==> src/rtl/i8088_bus_pkg.sv <==
// Shared types and constants for the 8088 minimum-mode bus master.
//   bus_state_t : FSM states (IDLE, T1, T2, T3, TW, T4, HOLDST)
//   bus_cmd_t   : captured host command (io, wr, addr, wdata)
//   bus_pins_t  : registered bus pin bundle driven by the top FSM
//   io_mask()   : clears address bits at/above the I/O address width
package i8088_bus_pkg;

  typedef enum logic [2:0] {
    IDLE   = 3'd0,
    T1     = 3'd1,
    T2     = 3'd2,
    T3     = 3'd3,
    TW     = 3'd4,
    T4     = 3'd5,
    HOLDST = 3'd6
  } bus_state_t;

  typedef struct packed {
    logic        io;
    logic        wr;
    logic [19:0] addr;
    logic [7:0]  wdata;
  } bus_cmd_t;

  typedef struct packed {
    logic        ale;
    logic        rd;
    logic        wr;
    logic        den;
    logic        dtr;
    logic        iom;
    logic [11:0] a;
    logic [7:0]  ad_out;
    logic        ad_oe;
    logic        bus_oe;
    logic        hlda;
  } bus_pins_t;

  // Inactive levels of the control strobes.
  localparam logic STROBE_OFF = 1'b1;  // RD, WR, DEN are active low
  localparam logic ALE_OFF    = 1'b0;

  // Pin state while idle (also the reset state).
  localparam bus_pins_t PINS_IDLE = '{
    ale:    ALE_OFF,
    rd:     STROBE_OFF,
    wr:     STROBE_OFF,
    den:    STROBE_OFF,
    dtr:    1'b0,
    iom:    1'b0,
    a:      12'h000,
    ad_out: 8'h00,
    ad_oe:  1'b0,
    bus_oe: 1'b1,
    hlda:   1'b0
  };

  // I/O space is narrower than memory space; bits at or above asize
  // are forced to zero for I/O cycles so decoders never see stale bits.
  function automatic logic [19:0] io_mask(input logic [19:0] addr,
                                          input logic        io,
                                          input int          asize);
    logic [19:0] m;
    m = addr;
    if (io) begin
      for (int i = 0; i < 20; i++) begin
        if (i >= asize) m[i] = 1'b0;
      end
    end
    return m;
  endfunction

endpackage

==> src/rtl/bus_wait_timer.sv <==
// Wait-state counter for the 8088 bus master.
//   CLK, RESET : clock, synchronous active-high reset
//   clr        : clear the count (end of bus cycle)
//   inc        : count one more wait state
//   timeout    : count has reached MAX_WAIT (never set when MAX_WAIT == 0)
module bus_wait_timer #(
  parameter int MAX_WAIT = 16
) (
  input  logic CLK,
  input  logic RESET,
  input  logic clr,
  input  logic inc,
  output logic timeout
);

  localparam int CW = (MAX_WAIT < 1) ? 1 : $clog2(MAX_WAIT + 1);

  logic [CW-1:0] count;

  // Saturating so a disabled timeout cannot wrap back to zero.
  always_ff @(posedge CLK) begin
    if (RESET || clr) begin
      count <= '0;
    end else if (inc && (count != {CW{1'b1}})) begin
      count <= count + 1'b1;
    end
  end

  generate
    if (MAX_WAIT > 0) begin : g_timeout
      assign timeout = (count >= CW'(MAX_WAIT));
    end else begin : g_no_timeout
      assign timeout = 1'b0;
    end
  endgenerate

endmodule

==> src/rtl/i8088_bus_master.sv <==
// 8088 minimum-mode bus cycle initiator.
// Turns single host requests into T1-T2-T3-[Tw]-T4 bus cycles and
// supports HOLD/HLDA bus release.
//   Host side : req, req_ready, req_io, req_wr, req_addr, req_wdata,
//               done, err, rdata
//   Bus side  : READY, HOLD, HLDA, AD_OUT, AD_OE, AD_IN, A, ALE, RD, WR,
//               IOM, DTR, DEN, BUS_OE
// All bus pins are registered and decoded from the next state plus the
// captured command, so nothing on the host side reaches a pin
// combinationally.
module i8088_bus_master
  import i8088_bus_pkg::*;
#(
  parameter int MAX_WAIT = 16,
  parameter int IO_ASIZE = 16
) (
  input  logic        CLK,
  input  logic        RESET,
  input  logic        req,
  output logic        req_ready,
  input  logic        req_io,
  input  logic        req_wr,
  input  logic [19:0] req_addr,
  input  logic [7:0]  req_wdata,
  output logic        done,
  output logic        err,
  output logic [7:0]  rdata,
  input  logic        READY,
  input  logic        HOLD,
  output logic        HLDA,
  output logic [7:0]  AD_OUT,
  output logic        AD_OE,
  input  logic [7:0]  AD_IN,
  output logic [11:0] A,
  output logic        ALE,
  output logic        RD,
  output logic        WR,
  output logic        IOM,
  output logic        DTR,
  output logic        DEN,
  output logic        BUS_OE
);

  bus_state_t state, state_nxt;
  bus_cmd_t   cmd, cmd_nxt;
  bus_pins_t  pins;

  logic       timeout;
  logic       wait_inc;
  logic       wait_clr;
  logic       err_nxt;
  logic       cap_rd;
  logic       done_r;
  logic       err_r;
  logic [7:0] rdata_r;

  bus_wait_timer #(
    .MAX_WAIT(MAX_WAIT)
  ) u_wait (
    .CLK     (CLK),
    .RESET   (RESET),
    .clr     (wait_clr),
    .inc     (wait_inc),
    .timeout (timeout)
  );

  // Pin values for a given state and command.
  function automatic bus_pins_t decode(input bus_state_t s, input bus_cmd_t c);
    bus_pins_t p;
    p = PINS_IDLE;
    case (s)
      T1: begin
        p.ale    = 1'b1;
        p.ad_oe  = 1'b1;
        p.ad_out = c.addr[7:0];
        p.a      = c.addr[19:8];
        p.iom    = c.io;
        p.dtr    = c.wr;
      end
      T2, T3, TW: begin
        p.a   = c.addr[19:8];
        p.iom = c.io;
        p.dtr = c.wr;
        p.den = 1'b0;
        if (c.wr) begin
          p.ad_oe  = 1'b1;
          p.ad_out = c.wdata;
          p.wr     = 1'b0;
        end else begin
          p.rd = 1'b0;
        end
      end
      T4: begin
        // Strobes released; a write keeps driving data for hold time.
        p.a   = c.addr[19:8];
        p.iom = c.io;
        p.dtr = c.wr;
        if (c.wr) begin
          p.ad_oe  = 1'b1;
          p.ad_out = c.wdata;
        end
      end
      HOLDST: begin
        p.bus_oe = 1'b0;
        p.hlda   = 1'b1;
      end
      default: p = PINS_IDLE;
    endcase
    return p;
  endfunction

  always_comb begin
    state_nxt = state;
    cmd_nxt   = cmd;
    wait_inc  = 1'b0;
    err_nxt   = 1'b0;
    cap_rd    = 1'b0;
    case (state)
      IDLE: begin
        // HOLD has priority over a simultaneous host request.
        if (HOLD) begin
          state_nxt = HOLDST;
        end else if (req) begin
          cmd_nxt.io    = req_io;
          cmd_nxt.wr    = req_wr;
          cmd_nxt.addr  = io_mask(req_addr, req_io, IO_ASIZE);
          cmd_nxt.wdata = req_wdata;
          state_nxt     = T1;
        end
      end
      T1: state_nxt = T2;
      T2: state_nxt = T3;
      T3, TW: begin
        // READY wins over a timeout reached in the same cycle.
        if (READY) begin
          state_nxt = T4;
          cap_rd    = !cmd.wr;
        end else if (timeout) begin
          state_nxt = T4;
          err_nxt   = 1'b1;
        end else begin
          state_nxt = TW;
          wait_inc  = 1'b1;
        end
      end
      T4:     state_nxt = IDLE;
      HOLDST: if (!HOLD) state_nxt = IDLE;
      default: state_nxt = IDLE;
    endcase
  end

  assign wait_clr = (state == T4);

  always_ff @(posedge CLK) begin
    if (RESET) begin
      state   <= IDLE;
      pins    <= PINS_IDLE;
      done_r  <= 1'b0;
      err_r   <= 1'b0;
      rdata_r <= 8'h00;
    end else begin
      state  <= state_nxt;
      pins   <= decode(state_nxt, cmd_nxt);
      done_r <= (state_nxt == T4);
      err_r  <= err_nxt;
      if (cap_rd) rdata_r <= AD_IN;
    end
  end

  // Command is pure data; it is only meaningful once T1 has been entered.
  always_ff @(posedge CLK) begin
    cmd <= cmd_nxt;
  end

  assign req_ready = (state == IDLE) && !HOLD && !RESET;
  assign done      = done_r;
  assign err       = err_r;
  assign rdata     = rdata_r;

  assign ALE    = pins.ale;
  assign RD     = pins.rd;
  assign WR     = pins.wr;
  assign DEN    = pins.den;
  assign DTR    = pins.dtr;
  assign IOM    = pins.iom;
  assign A      = pins.a;
  assign AD_OUT = pins.ad_out;
  assign AD_OE  = pins.ad_oe;
  assign BUS_OE = pins.bus_oe;
  assign HLDA   = pins.hlda;

endmodule

==> config.mk <==
export PLATFORM = asap7
export DESIGN_NAME = i8088_bus_master
export DESIGN_NICKNAME = d
export VERILOG_FILES = /design/src/rtl/i8088_bus_pkg.sv /design/src/rtl/bus_wait_timer.sv /design/src/rtl/i8088_bus_master.sv
export SDC_FILE = /design/constraint.sdc
export NUM_CORES = 1
export LEC_CHECK = 0
export BUFFER_PORTS_ARGS = -buffer_cell BUFx2_ASAP7_75t_R
export CAP_MARGIN = 40
export CORE_AREA = 1 1 9.8 10
export CORNER = TC
export DETAILED_ROUTE_END_ITERATION = 8
export DIE_AREA = 0 0 10.8 11
export HOLD_SLACK_MARGIN = 12.0
export MAX_ROUTING_LAYER = M5
export PLACE_DENSITY = 0.8
export SLEW_MARGIN = 20
export SYNTH_ARGS = -nofsm -noshare
export SYNTH_HDL_FRONTEND = slang
export SYNTH_SLANG_ARGS = --single-unit
==> constraint.sdc <==
# times in ps, capacitances in fF
create_clock -name CLK -period 330 [get_ports CLK]
set_input_delay 16.5 -clock CLK [delete_from_list [all_inputs] [get_ports CLK]]
set_output_delay 16.5 -clock CLK [all_outputs]
set_load 10 [all_outputs]
# Yosys cells after proc, flatten, opt, wreduce, memory -nomap -nowiden
# Index checks and enable logic that the tools add are counted.
[classes]
addsub = 1
magnitude_cmp = 1
eq_ne = 13
muxes = 23
bitwise = 2
reduce_logical = 13
[op_table]
columns = ["operator", "n"]
rows = [
  ["$mux 30", 3],
  ["$pmux 23 s2", 1],
  ["$eq 3x3->1 const B", 6],
  ["$pmux 3 s5", 1],
  ["$eq 3x2->1 const B", 4],
  ["$mux 1", 12],
  ["$mux 3", 3],
  ["$mux 9", 1],
  ["$eq 3x1->1 const B", 2],
  ["$reduce_or 3->1", 2],
  ["$add 5x1->5 const B", 1],
  ["$ge 5x5->1 const B", 1],
  ["$ne 5x5->1 const B", 1],
  ["$mux 4", 1],
  ["$reduce_or 2->1", 2],
  ["$reduce_or 4->1", 1],
  ["$logic_and 1x1->1", 3],
  ["$logic_not 1->1", 3],
  ["$logic_not 3->1", 1],
  ["$mux 2", 1],
  ["$not 1->1", 2],
  ["$logic_or 1x1->1", 1],
]
[totals]
reg_bits = 77
in_bits = 43
wordCells = 73

# Longest topological paths before layout
# Gate-level depths: netlist of run 1.
[depth]
word_depth = 8
ltp_mapped = 8

# Hierarchy
# A second synthesis of run 1 with hierarchy kept.
[hier_totals]
hier_cells = 301
hier_area_um2 = 41.976
[modules_own_cells]
columns = ["mod", "instances", "cells_per_inst", "area_per_inst_um2", "seq_area_each_um2"]
rows = [
  ["i8088_bus_master", 1, 273, 38.389, 18.662],
  ["bus_wait_timer", 1, 28, 3.587, 1.458],
]

# Worst setup path before layout of run 1
# Ideal clock, no wire load.
[synth_path]
path_type = "reg2reg"
start = "register state[2]"
end = "register rdata_r[6], in the netlist rdata[6]"
setup_ps = 20.1
arrival_ps = 227.9
slack_ps = 82.0
path_stages_with_launch = 9
path_buffers = 3
synth_period_minus_slack_ps = 248.0
path_cell_list = "DFFHQNx1 -> BUFx6f -> INVx2 -> OR3x1 -> AO21x1 -> BUFx6f -> BUFx6f -> NAND2x1 -> OA211x2"
[synth_between]
elab_chain_len = 3
word_cells_on_any_way = 4
classes_between = "eq/ne (2); mux (1); reduce/logical (1)"
[synth_lines]
columns = ["element", "line", "rtl"]
rows = [
  ["start, declared", "i8088_bus_master.sv:44", "bus_state_t state, state_nxt;"],
  ["start signal, assigned", "i8088_bus_master.sv:162", "state <= state_nxt;"],
  ["$eq 3x2->1 or $eq 3x3->1 (tied branches)", "i8088_bus_master.sv:118", "case (state)"],
  ["$reduce_or 2->1 *", "i8088_bus_master.sv:118", ""],
  ["$mux 1 *", "i8088_bus_master.sv:118", ""],
  ["end signal, assigned", "i8088_bus_master.sv:160", "rdata_r <= 8'h00;"],
  ["end signal, assigned", "i8088_bus_master.sv:166", "if (cap_rd) rdata_r <= AD_IN;"],
  ["end, declared", "i8088_bus_master.sv:55", "logic [7:0] rdata_r;"],
]
# Every way passes the cells marked *; elsewhere a longest branch is shown, timed or not.
# A chain may end at the register's enable or synchronous reset.

==> results of run 1 <==
[per-layer routing]
layer,vias up,part of all wire [%]
M4,54,9.1
M7,-,0
M3,138,50
M6,0,0
M2,1521,35
M5,0,6.0
M1,1310,-
[worst max-delay path, delay by kind of cell (launching register included)]
family	cells	cell delay, ps
simple gates	4	130
flops	1	77
buf+inv	3	76
compound gates	1	7
[power by group]
group	switching, W	leakage, nW	internal [W]
clock	0.0000912	2.36	0.0000923
combinational	0.000293	34.8	0.000216
sequential	0.0000427	15.5	0.000392
[final cells by class]
type | instances | share of cell area (%)
Clock buffer | 13 | 2.84
Clock inverter | 3 | 0.436
Inverter | 56 | 4.33
Multi-Input combinational cell | 152 | 27.0
Sequential cell | 69 | 35.4
Tap cell | 66 | 3.38
Timing Repair Buffer | 206 | 26.6
[synthesized netlist by cell type]
library cell / instances / area share, %
NAND2x1_ASAP7_75t_R: 33 / 7.2
AOI21x1_ASAP7_75t_R: 10 / 2.9
AND5x2_ASAP7_75t_R: 1 / 0.73
DFFHQNx1_ASAP7_75t_R: 69 / 50
OR4x1_ASAP7_75t_R: 2 / 0.51
BUFx12f_ASAP7_75t_R: 2 / 1.3
OR2x2_ASAP7_75t_R: 1 / 0.22
AND3x1_ASAP7_75t_R: 3 / 0.65
OR3x1_ASAP7_75t_R: 11 / 2.4
INVx1_ASAP7_75t_R: 55 / 6.0
XOR2x2_ASAP7_75t_R: 3 / 1.2
BUFx2_ASAP7_75t_R: 5 / 0.91
OAI21x1_ASAP7_75t_R: 6 / 1.7
BUFx3_ASAP7_75t_R: 1 / 0.22
BUFx6f_ASAP7_75t_R: 8 / 2.9
AND2x4_ASAP7_75t_R: 5 / 1.8
OA21x2_ASAP7_75t_R: 26 / 6.6
NOR2x1_ASAP7_75t_R: 4 / 0.87
OA211x2_ASAP7_75t_R: 10 / 2.9
OR4x2_ASAP7_75t_R: 1 / 0.29
INVx2_ASAP7_75t_R: 1 / 0.15
NAND2x2_ASAP7_75t_R: 1 / 0.36
AND2x2_ASAP7_75t_R: 21 / 4.6
OR2x6_ASAP7_75t_R: 1 / 0.44
AO21x1_ASAP7_75t_R: 13 / 2.8
[timing repair]
action | in CTS | in global routing
setup buffers | 0 | 3
hold endpoints to repair | 64 | 10
hold buffers | 102 | 16
setup endpoints to repair | 0 | 1
resized for setup | 0 | 1
[cell families after synthesis]
group                  share of synthesized area (%)
AND/OR/NAND/NOR                                 20.1
buffers and inverters                           11.5
flip-flops                                      50.2
AO/OA/AOI/OAI                                   17.0
XOR/XNOR                                        1.20
[final timing paths]
check                 startpoint          endpoint  slack, ps  cells after the start
max          state[1]$_SDFF_PP0_  A[11]$_SDFF_PP0_          5                      8
min                  req_addr[9]   cmd[17]$_DFF_P_         20                      5
max reg2reg  state[1]$_SDFF_PP0_  A[11]$_SDFF_PP0_          5                      8
min reg2reg      cmd[26]$_DFF_P_   cmd[26]$_DFF_P_         48                      1
[registers in the layout (all words and copies together) (netlist names)]
signal / count
BUS_OE: 1
WR: 1
A: 12
u_wait.count: 5
state: 3
RD: 1
IOM: 1
AD_OUT: 8
cmd: 22
rdata: 8
err: 1
HLDA: 1
ALE: 1
done: 1
DEN: 1
DTR: 1
AD_OE: 1
[through the flow]
step,utilization [%],hold slack [ps]
floorplan,-,20.9
global placement,59.2,43.7
detailed placement,59.2,43.9
CTS,71.2,-14.2
global route,73.0,14.1
finish,73.0,20.2
==> Implementation_results.wiki, run 1 <==
{| class="wikitable"
! Metric !! Value
|-
| Status || finished, final reports clean
|-
| Maximum number of pins on one net before global-route repair || 46
|-
| Clock transition at path regs || 37 ps
|-
| Clock insertion delay at the later pin of the skew report || 65 ps
|-
| Vias per cell || 5.35
|-
| M2 Track Usage GR || 15.7%
|-
| Post-placement setup slack || 41.2 ps
|-
| Post-layout nets || 537
|-
| Routability Congestion || 0.542
|-
| CTS Buffer Depth || 2
|-
| Unique masters post-synth || 25
|-
| Overall power of the completed layout || 0.00113 W
|-
| Class of the most critical hold timing path || in -> reg
|-
| I/O pin count || 83
|-
| Number of nets still failing antenna checks after routing || 0
|-
| Avg Cell Area, Syn || 0.137 µm²
|-
| Portion of the post-synthesis area used by sequential elements || 50.2%
|-
| Gr busiest metal || M3
|-
| Peak per-stage delay on the critical path || 77 ps
|-
| Post-route insts no fill || 565
|-
| GR M4 Demand/Resource || 4.10%
|-
| M3 Use GR || 17.4%
|-
| Floorplan die area || 119 µm²
|-
| Worst setup EP type || flop
|-
| Fin Clk Skew || 5.94 ps
|-
| Leakage power figure || 52.7 nW
|-
| # clock sinks || 69
|-
| Placed Area || 46.2 µm²
|-
| Sequence of cells on the critical path || NAND2x2, OR4x1, BUFx6f, OR3x1, BUFx2, OAI21x1, BUFx2, AND2x2
|-
| Max Clk Rate || 3080 MHz
|-
| Most used cells in the layout excluding fill and tap cells || 209 x BUFx2_ASAP7_75t_R, 68 x DFFHQNx1_ASAP7_75t_R, 55 x INVx1_ASAP7_75t_R
|-
| Height of the die || 11 µm
|-
| Cell total after placement || 428
|-
| Combined area of the multi-input logic cells || 15.4 µm²
|-
| Commonest non-fill, non-tap cell in the layout || BUFx2_ASAP7_75t_R
|-
| Most frequent cell on the critical path || BUFx2_ASAP7_75t_R
|-
| Maximum capacitance violations || 0
|-
| Setup repair after global routing missed its margin || no
|-
| Slowest-stage cell, CP || DFFHQNx1_ASAP7_75t_R
|-
| Final setup violation count || 0
|-
| Final design instance area without fill || 56.9 µm²
|-
| PnR worst setup slack || 5.08 ps
|-
| M2 routed wirelength after detailed routing || 274 µm
|-
| DR WL/cell || 1.39 µm
|-
| DRC violations left || 0
|-
| Detailed-routed wire length on M3 || 390 µm
|-
| Warnings, synthesis || 1
|-
| Post-DP HPWL || 486 µm
|-
| Portion of the clock cycle consumed by the worst path in the final layout || 98.5%
|-
| Site Rows || 33
|-
| Quantity of I/O buffers inserted on ports || 82
|-
| Number of global-route vias before repair || 3,063
|-
| Via count || 3,023
|-
| Growth of design area from synthesis to finish || 42.0%
|-
| Peak fanout along the critical path || 45
|-
| DR iter-0 viols || 54
|-
| Cell Area, Synth || 40.1 µm²
|-
| Final routed wirelength across all metal layers || 783 µm
|-
| Total Neg Setup Slack || 0 ps
|-
| H-tree depth || 3
|-
| Minimum period implied by the final worst setup slack || 325 ps
|-
| Data required time at the worst endpoint || 383 ps
|-
| Fraction of layout instances using a drive strength above 1 || 58.9%
|-
| Cell count after synthesis || 293
|-
| Least-Margin Pin Slew || 131 ps
|-
| Core footprint || 77.9 µm²
|-
| Storage cell area || 20.1 µm²
|-
| Antenna diode count || 0
|-
| CTS tree || built
|-
| Total power density per cell area || 19,800 nW/µm²
|-
| Fill cell instance count of the final layout || 361
|-
| GRT Residual Overflow || 0
|-
| Global-route wire length before repair || 1.28 mm
|-
| Router iterations before antenna repair || 3
|-
| Effective utilization at floorplan || 51.4%
|-
| Number of buffers added by the clock tree synthesis step || 9
|-
| Post-synth net total || 336
|-
| Total Routing Usage GR || 11.0%
|-
| Max transition margin || 59.2%
|-
| Count of final hold-check violations || 0
|-
| Type of the setup path with the least slack || reg -> reg
|-
| Width of the chip || 10.8 µm
|-
| Startpoint class of the critical path || flop
|-
| Number of synthesized register bits || 69
|-
| Wire length on M4 || 71 µm
|-
| Worst path arrival time || 378 ps
|-
| Root buffer selected by CTS || BUFx2_ASAP7_75t_R
|-
| Slew Limit Fails || 0
|-
| Largest vdd supply drop || 5.09 mV
|}
Power figures use the tool's default switching activity.
==> run 2: changes to the inputs <==
Settings changed: CORE_AREA 1 1 9.8 10 to 1 1 10.9 9.1, DIE_AREA 0 0 10.8 11 to 0 0 11.9 10.1, PLACE_DENSITY 0.8 to 0.85.
==> run 2 against run 1 <==
Effect of this change:
- sequential power about the same
- setup slack better by 9.3 ps
- final area is 0.28% lower
- combinational power is 2% lower
- worst hold slack worse by 6.1 ps
- count of clock-buffer cells in the layout increased by 1
- power is 1.7% higher
- via count is 0.43% lower
- register-to-register slack better by 9 ps
- largest cell class unchanged
- largest power group unchanged
==> Implementation_results.wiki, run 2 (synthesized netlist as in run 1, its figures left out) <==
{| class="wikitable"
! Metric !! Value
|-
| Status || finished, final reports clean
|-
| Count of final hold-check violations || 0
|-
| Fill cell instance count of the final layout || 355
|-
| Largest Register || cmd
|-
| Final setup violation count || 0
|-
| CTS Buffer Depth || 2
|-
| Max transition margin || 59.3%
|-
| Post-DP HPWL || 498 µm
|-
| Growth of design area from synthesis to finish || 41.6%
|-
| DR iter-0 viols || 43
|-
| Floorplan die area || 120 µm²
|-
| Width of the chip || 11.9 µm
|-
| Portion of the clock cycle consumed by the worst path in the final layout || 95.6%
|-
| Sequence of cells on the critical path || NAND2x2, OR4x1, BUFx3, OR3x1, BUFx2, OAI21x1, BUFx2, AND2x2
|-
| Class of the most critical hold timing path || in -> reg
|-
| Site Rows || 29
|-
| Number of hold buffers added after CTS || 101
|-
| Router iterations before antenna repair || 2
|-
| Least-Margin Pin Slew || 130 ps
|-
| Fin Clk Skew || 5.56 ps
|-
| Effective utilization at floorplan || 52.1%
|-
| Number of global-route vias before repair || 2,989
|-
| Most frequent cell on the critical path || BUFx2_ASAP7_75t_R
|-
| Height of the die || 10.1 µm
|-
| # clock sinks || 69
|-
| Quantity of I/O buffers inserted on ports || 82
|-
| DRC violations left || 0
|-
| DR WL/cell || 1.38 µm
|-
| Maximum number of pins on one net before global-route repair || 24
|-
| Most used cells in the layout excluding fill and tap cells || 210 x BUFx2_ASAP7_75t_R, 69 x DFFHQNx1_ASAP7_75t_R, 55 x INVx1_ASAP7_75t_R
|-
| Total Routing Usage GR || 10.5%
|-
| Max Clk Rate || 3170 MHz
|-
| Cell total after placement || 421
|-
| Total power density per cell area || 20,200 nW/µm²
|-
| Fraction of layout instances using a drive strength above 1 || 58.6%
|-
| Data required time at the worst endpoint || 381 ps
|-
| Vias per cell || 5.42
|-
| PnR worst setup slack || 14.4 ps
|-
| Worst path arrival time || 367 ps
|-
| CTS tree || built
|-
| Total Neg Setup Slack || 0 ps
|-
| Type of the setup path with the least slack || reg -> reg
|-
| Post-CTS Resized || 0
|-
| Worst Hold Margin || 14.1 ps
|-
| Post-CTS setup buffer count || 0
|-
| Number of buffers added by the clock tree synthesis step || 9
|-
| GRT Residual Overflow || 0
|-
| I/O pin count || 83
|-
| Maximum capacitance violations || 0
|-
| Top delay family on crit path || simple AND/OR/NAND/NOR gates
|-
| Largest vdd supply drop || 7.17 mV
|-
| Commonest non-fill, non-tap cell in the layout || BUFx2_ASAP7_75t_R
|-
| Clock transition at path regs || 36 ps
|-
| Crit path buffers/inverters || 3
|-
| Post-placement setup slack || 38.6 ps
|-
| Final routed wirelength across all metal layers || 765 µm
|-
| Peak per-stage delay on the critical path || 87 ps
|-
| Via count || 3,010
|-
| Post-layout nets || 535
|-
| Post-layout util || 73.7%
|-
| Leakage power figure || 52.6 nW
|-
| Minimum period implied by the final worst setup slack || 316 ps
|-
| H-tree depth || 3
|-
| Detailed-routed wire length on M3 || 363 µm
|-
| Startpoint class of the critical path || flop
|-
| Setup repair after global routing missed its margin || no
|-
| Routability Congestion || 0.553
|-
| M2 routed wirelength after detailed routing || 282 µm
|-
| Core footprint || 77.0 µm²
|-
| Slowest-stage cell, CP || DFFHQNx1_ASAP7_75t_R
|-
| Worst setup EP type || flop
|-
| Number of flip-flops in the largest register || 22
|-
| Clock insertion delay at the later pin of the skew report || 64 ps
|-
| Post-route insts no fill || 555
|-
| Wire length on M4 || 81 µm
|-
| Global-route wire length before repair || 1.26 mm
|-
| Root buffer selected by CTS || BUFx2_ASAP7_75t_R
|-
| Slew Limit Fails || 0
|-
| Number of nets still failing antenna checks after routing || 0
|-
| Peak fanout along the critical path || 23
|-
| Antenna diode count || 0
|}
run 2: cell count changes in the layout (fill, tap and decap cells not counted), sizes merged:
cell  before  now
BUF      219  218
INV       59   58
run 2: per-layer routing:
layer  share of wire [%]  GRT usage, %
M5                   4.8          3.13
M2                    37          16.2
M6                     0             -
M4                    11          4.15
M3                    47          16.2
M7                     0             -
run 2: worst paths after layout:
path | from | endpoint | slack (ps) | depth (start not counted)
max | state[0]$_SDFF_PP0_ | A[9]$_SDFF_PP0_ | 14 | 8
min | HOLD | HLDA$_SDFF_PP0_ | 14 | 5
max reg2reg | state[0]$_SDFF_PP0_ | A[9]$_SDFF_PP0_ | 14 | 8
min reg2reg | cmd[24]$_DFF_P_ | cmd[24]$_DFF_P_ | 48 | 1
run 2: power by group:
| group | switching (W) | internal (W) |
|---|---|---|
| combinational | 0.000287 | 0.000212 |
| sequential | 0.0000462 | 0.000392 |
| clock | 0.0000911 | 0.000118 |
| total | 0.000425 | 0.000722 |
run 2: worst reg2reg max path, delay by kind of cell, from the launching register on:
| family | cells | stage delay (ps) |
|---|---|---|
| DFF | 1 | 87 |
| AOI/OAI and AO/OA | 1 | 7 |
| and+or+nand+nor | 4 | 127 |
| buffers and inverters | 3 | 83 |
run 2: per-stage QoR:
stage	power [W]	instance area [µm²]
final	0.00115	56.7
after floorplan	0.000845	40.1
after detailed placement	0.000893	46.0
after global placement	0.000888	46.0
after global routing	0.00118	56.7
after CTS	0.00115	55.5
run 2: final cells by class:
cell class                 instances  area (µm²)  area share (%)
multi-input combinational        152        15.4            27.1
clock inverter                     2       0.175           0.308
clock buffer                      14        2.01            3.55
timing repair buffer             204        14.9            26.3
tap                               58        1.69            2.98
inverter                          56        2.46            4.34
sequential                        69        20.1            35.5
==> run 3: changes to the inputs <==
Settings changed: CORE_AREA 1 1 10.9 9.1 to 1 1 10.7 9, CTS_BUF_LIST set to BUFx8_ASAP7_75t_R, DIE_AREA 0 0 11.9 10.1 to 0 0 11.7 10, PLACE_DENSITY 0.85 to 0.88.
==> run 3 against run 2 <==
Effect of this change:
- sequential cell count is the same
- worst hold slack lost 1.9 ps
- clock skew shrank 1.9 ps
- die area shrank 2.7%
- routed wire length shrank 2.7%
- global-route usage grew 0.071 points
- final area shrank 5.5%
- critical path depth shrank 1
- register-to-register slack gained 4 ps
- sequential power is essentially flat
- critical path type unchanged
- highest routed layer unchanged
==> Implementation_results.wiki, run 3 (synthesized netlist as in run 1, its figures left out) <==
{| class="wikitable"
! Metric !! Value
|-
| Width of the chip || 11.7 µm
|-
| GRT Residual Overflow || 0
|-
| Worst Hold Margin || 12.2 ps
|-
| Setup repair after global routing missed its margin || no
|-
| H-tree depth || 3
|-
| Floorplan die area || 117 µm²
|-
| Count of final hold-check violations || 0
|-
| Post-CTS Resized || 0
|-
| DRC violations left || 0
|-
| Post-CTS setup buffer count || 0
|-
| Growth of design area from synthesis to finish || 33.8%
|-
| Peak fanout along the critical path || 46
|-
| Via count || 2,879
|-
| Root buffer selected by CTS || BUFx8_ASAP7_75t_R
|-
| Leakage power figure || 48.8 nW
|-
| Class of the most critical hold timing path || in -> reg
|-
| Data required time at the worst endpoint || 371 ps
|-
| Number of global-route vias before repair || 2,840
|-
| Effective utilization at floorplan || 53.0%
|-
| Max transition margin || 59.0%
|-
| Origin of the critical flop-to-flop path || state[1]$_SDFF_PP0_
|-
| # clock sinks || 69
|-
| Clock transition at path regs || 17 ps
|-
| Number of hold buffers added after CTS || 71
|-
| Post-route insts no fill || 509
|-
| Most used cells in the layout excluding fill and tap cells || 155 x BUFx2_ASAP7_75t_R, 69 x DFFHQNx1_ASAP7_75t_R, 55 x INVx1_ASAP7_75t_R
|-
| Portion of the clock cycle consumed by the worst path in the final layout || 94.5%
|-
| Quantity of I/O buffers inserted on ports || 82
|-
| Largest Register || cmd
|-
| Site Rows || 29
|-
| Sequential share of power || 39.9%
|-
| Share of total power in combinational logic || 41.7%
|-
| Critical register-to-register path endpoint || cmd[27]$_DFF_P_
|-
| Cell total after placement || 420
|-
| Least-Margin Pin Slew || 131 ps
|-
| Minimum period implied by the final worst setup slack || 312 ps
|-
| Routability Congestion || 0.558
|-
| Number of buffers added by the clock tree synthesis step || 9
|-
| CTS tree || built
|-
| Placed Area || 45.9 µm²
|-
| Maximum number of pins on one net before global-route repair || 47
|-
| Post-DP HPWL || 491 µm
|-
| Slowest-stage cell, CP || DFFHQNx1_ASAP7_75t_R
|-
| Post-layout nets || 489
|-
| Vias per cell || 5.66
|-
| Number of nets still failing antenna checks after routing || 0
|-
| Worst path arrival time || 353 ps
|-
| Clock insertion delay at the later pin of the skew report || 53 ps
|-
| CTS Buffer Depth || 2
|-
| Clock network power share || 18.3%
|-
| Global-route wire length before repair || 1.22 mm
|-
| Worst setup path startpoint || state[1]$_SDFF_PP0_
|-
| DR WL/cell || 1.46 µm
|-
| Final design instance area without fill || 53.6 µm²
|-
| Slew Limit Fails || 0
|-
| Max Clk Rate || 3210 MHz
|-
| Sw Share || 38.4%
|-
| Total Routing Usage GR || 10.6%
|-
| DR iter-0 viols || 44
|-
| Worst R2R Path Depth || 7
|-
| Type of the setup path with the least slack || reg -> reg
|-
| Router iterations before antenna repair || 4
|-
| Fin Clk Skew || 3.64 ps
|-
| Peak per-stage delay on the critical path || 87 ps
|-
| Crit path capture || cmd[27]$_DFF_P_
|-
| Setup slack on the worst flop-to-flop path || 18 ps
|-
| Internal power || 0.000681 W
|-
| Largest vdd supply drop || 6.86 mV
|-
| Status || finished, final reports clean
|-
| Height of the die || 10 µm
|-
| Maximum capacitance violations || 0
|-
| I/O pin count || 83
|-
| Total power density per cell area || 20,600 nW/µm²
|-
| Fraction of layout instances using a drive strength above 1 || 54.3%
|-
| Worst setup EP type || flop
|-
| Total Neg Setup Slack || 0 ps
|-
| Number of flip-flops in the largest register || 22
|-
| Core footprint || 75.7 µm²
|-
| Commonest non-fill, non-tap cell in the layout || BUFx2_ASAP7_75t_R
|-
| Post-layout util || 70.9%
|-
| Switching component of the power || 0.000424 W
|-
| Most frequent cell on the critical path || BUFx2_ASAP7_75t_R
|-
| Startpoint class of the critical path || flop
|-
| Final routed wirelength across all metal layers || 744 µm
|-
| Sequence of cells on the critical path || NAND2x2, OR4x1, BUFx6f, OR3x1, BUFx2, OAI21x1, BUFx2
|-
| Antenna diode count || 0
|-
| Final setup violation count || 0
|}
[run 3: routing by layer]
metal | GRT usage, % | routed length (µm)
M2 | 16.2 | 270
M3 | 16.1 | 351
M4 | 3.86 | 79
M5 | 3.80 | 42
M6 | - | 0
M7 | - | 0
[run 3: power by group through the flow]
stage / logic, W / registers (W) / clock network (W)
3_5_place_dp: 0.000441 / 0.000451 / 0
4_1_cts: 0.000461 / 0.000442 / 0.000204
3_3_place_gp: 0.000438 / 0.000449 / 0
6_report: 0.000461 / 0.000441 / 0.000203
2_1_floorplan: 0.000406 / 0.000440 / 0
5_1_grt: 0.000479 / 0.000445 / 0.000211
[run 3: worst min path at each step]
stage | startpoint | endpoint | slack, ps | cells past startpoint
floorplan | RESET | WR$_SDFF_PP1_ | 21 | 2
global placement | req_addr[8] | cmd[16]$_DFF_P_ | 44 | 2
detailed placement | req_wdata[1] | cmd[1]$_DFF_P_ | 44 | 2
CTS | AD_IN[5] | rdata[5]$_SDFFE_PP0P_ | 12 | 3
global route | RESET | state[0]$_SDFF_PP0_ | 12 | 4
finish | RESET | state[0]$_SDFF_PP0_ | 12 | 4
[run 3: through the flow]
step | power [W] | setup WS [ps]
2_1_floorplan | 0.000845 | 82.0
3_3_place_gp | 0.000887 | 41.7
3_5_place_dp | 0.000892 | 37.2
4_1_cts | 0.00111 | 26.0
5_1_grt | 0.00113 | 6.60
6_report | 0.00110 | 18.0
[run 3: layout make-up]
class                      count  area [µm²]
fill                         354        22.1
sequential                    69        20.1
multi-input combinational    152        15.4
timing repair buffer         158        11.6
inverter                      56        2.46
tap                           58        1.69
clock buffer                   9        1.57
clock inverter                 7       0.802
[run 3: worst max-delay path: cells and delay by family, from the launching register on]
family / cells / cell delay, ps
AO/OA/AOI/OAI: 1 / 9
buffers and inverters: 3 / 78
flip-flops: 1 / 87
AND/OR/NAND/NOR: 3 / 110
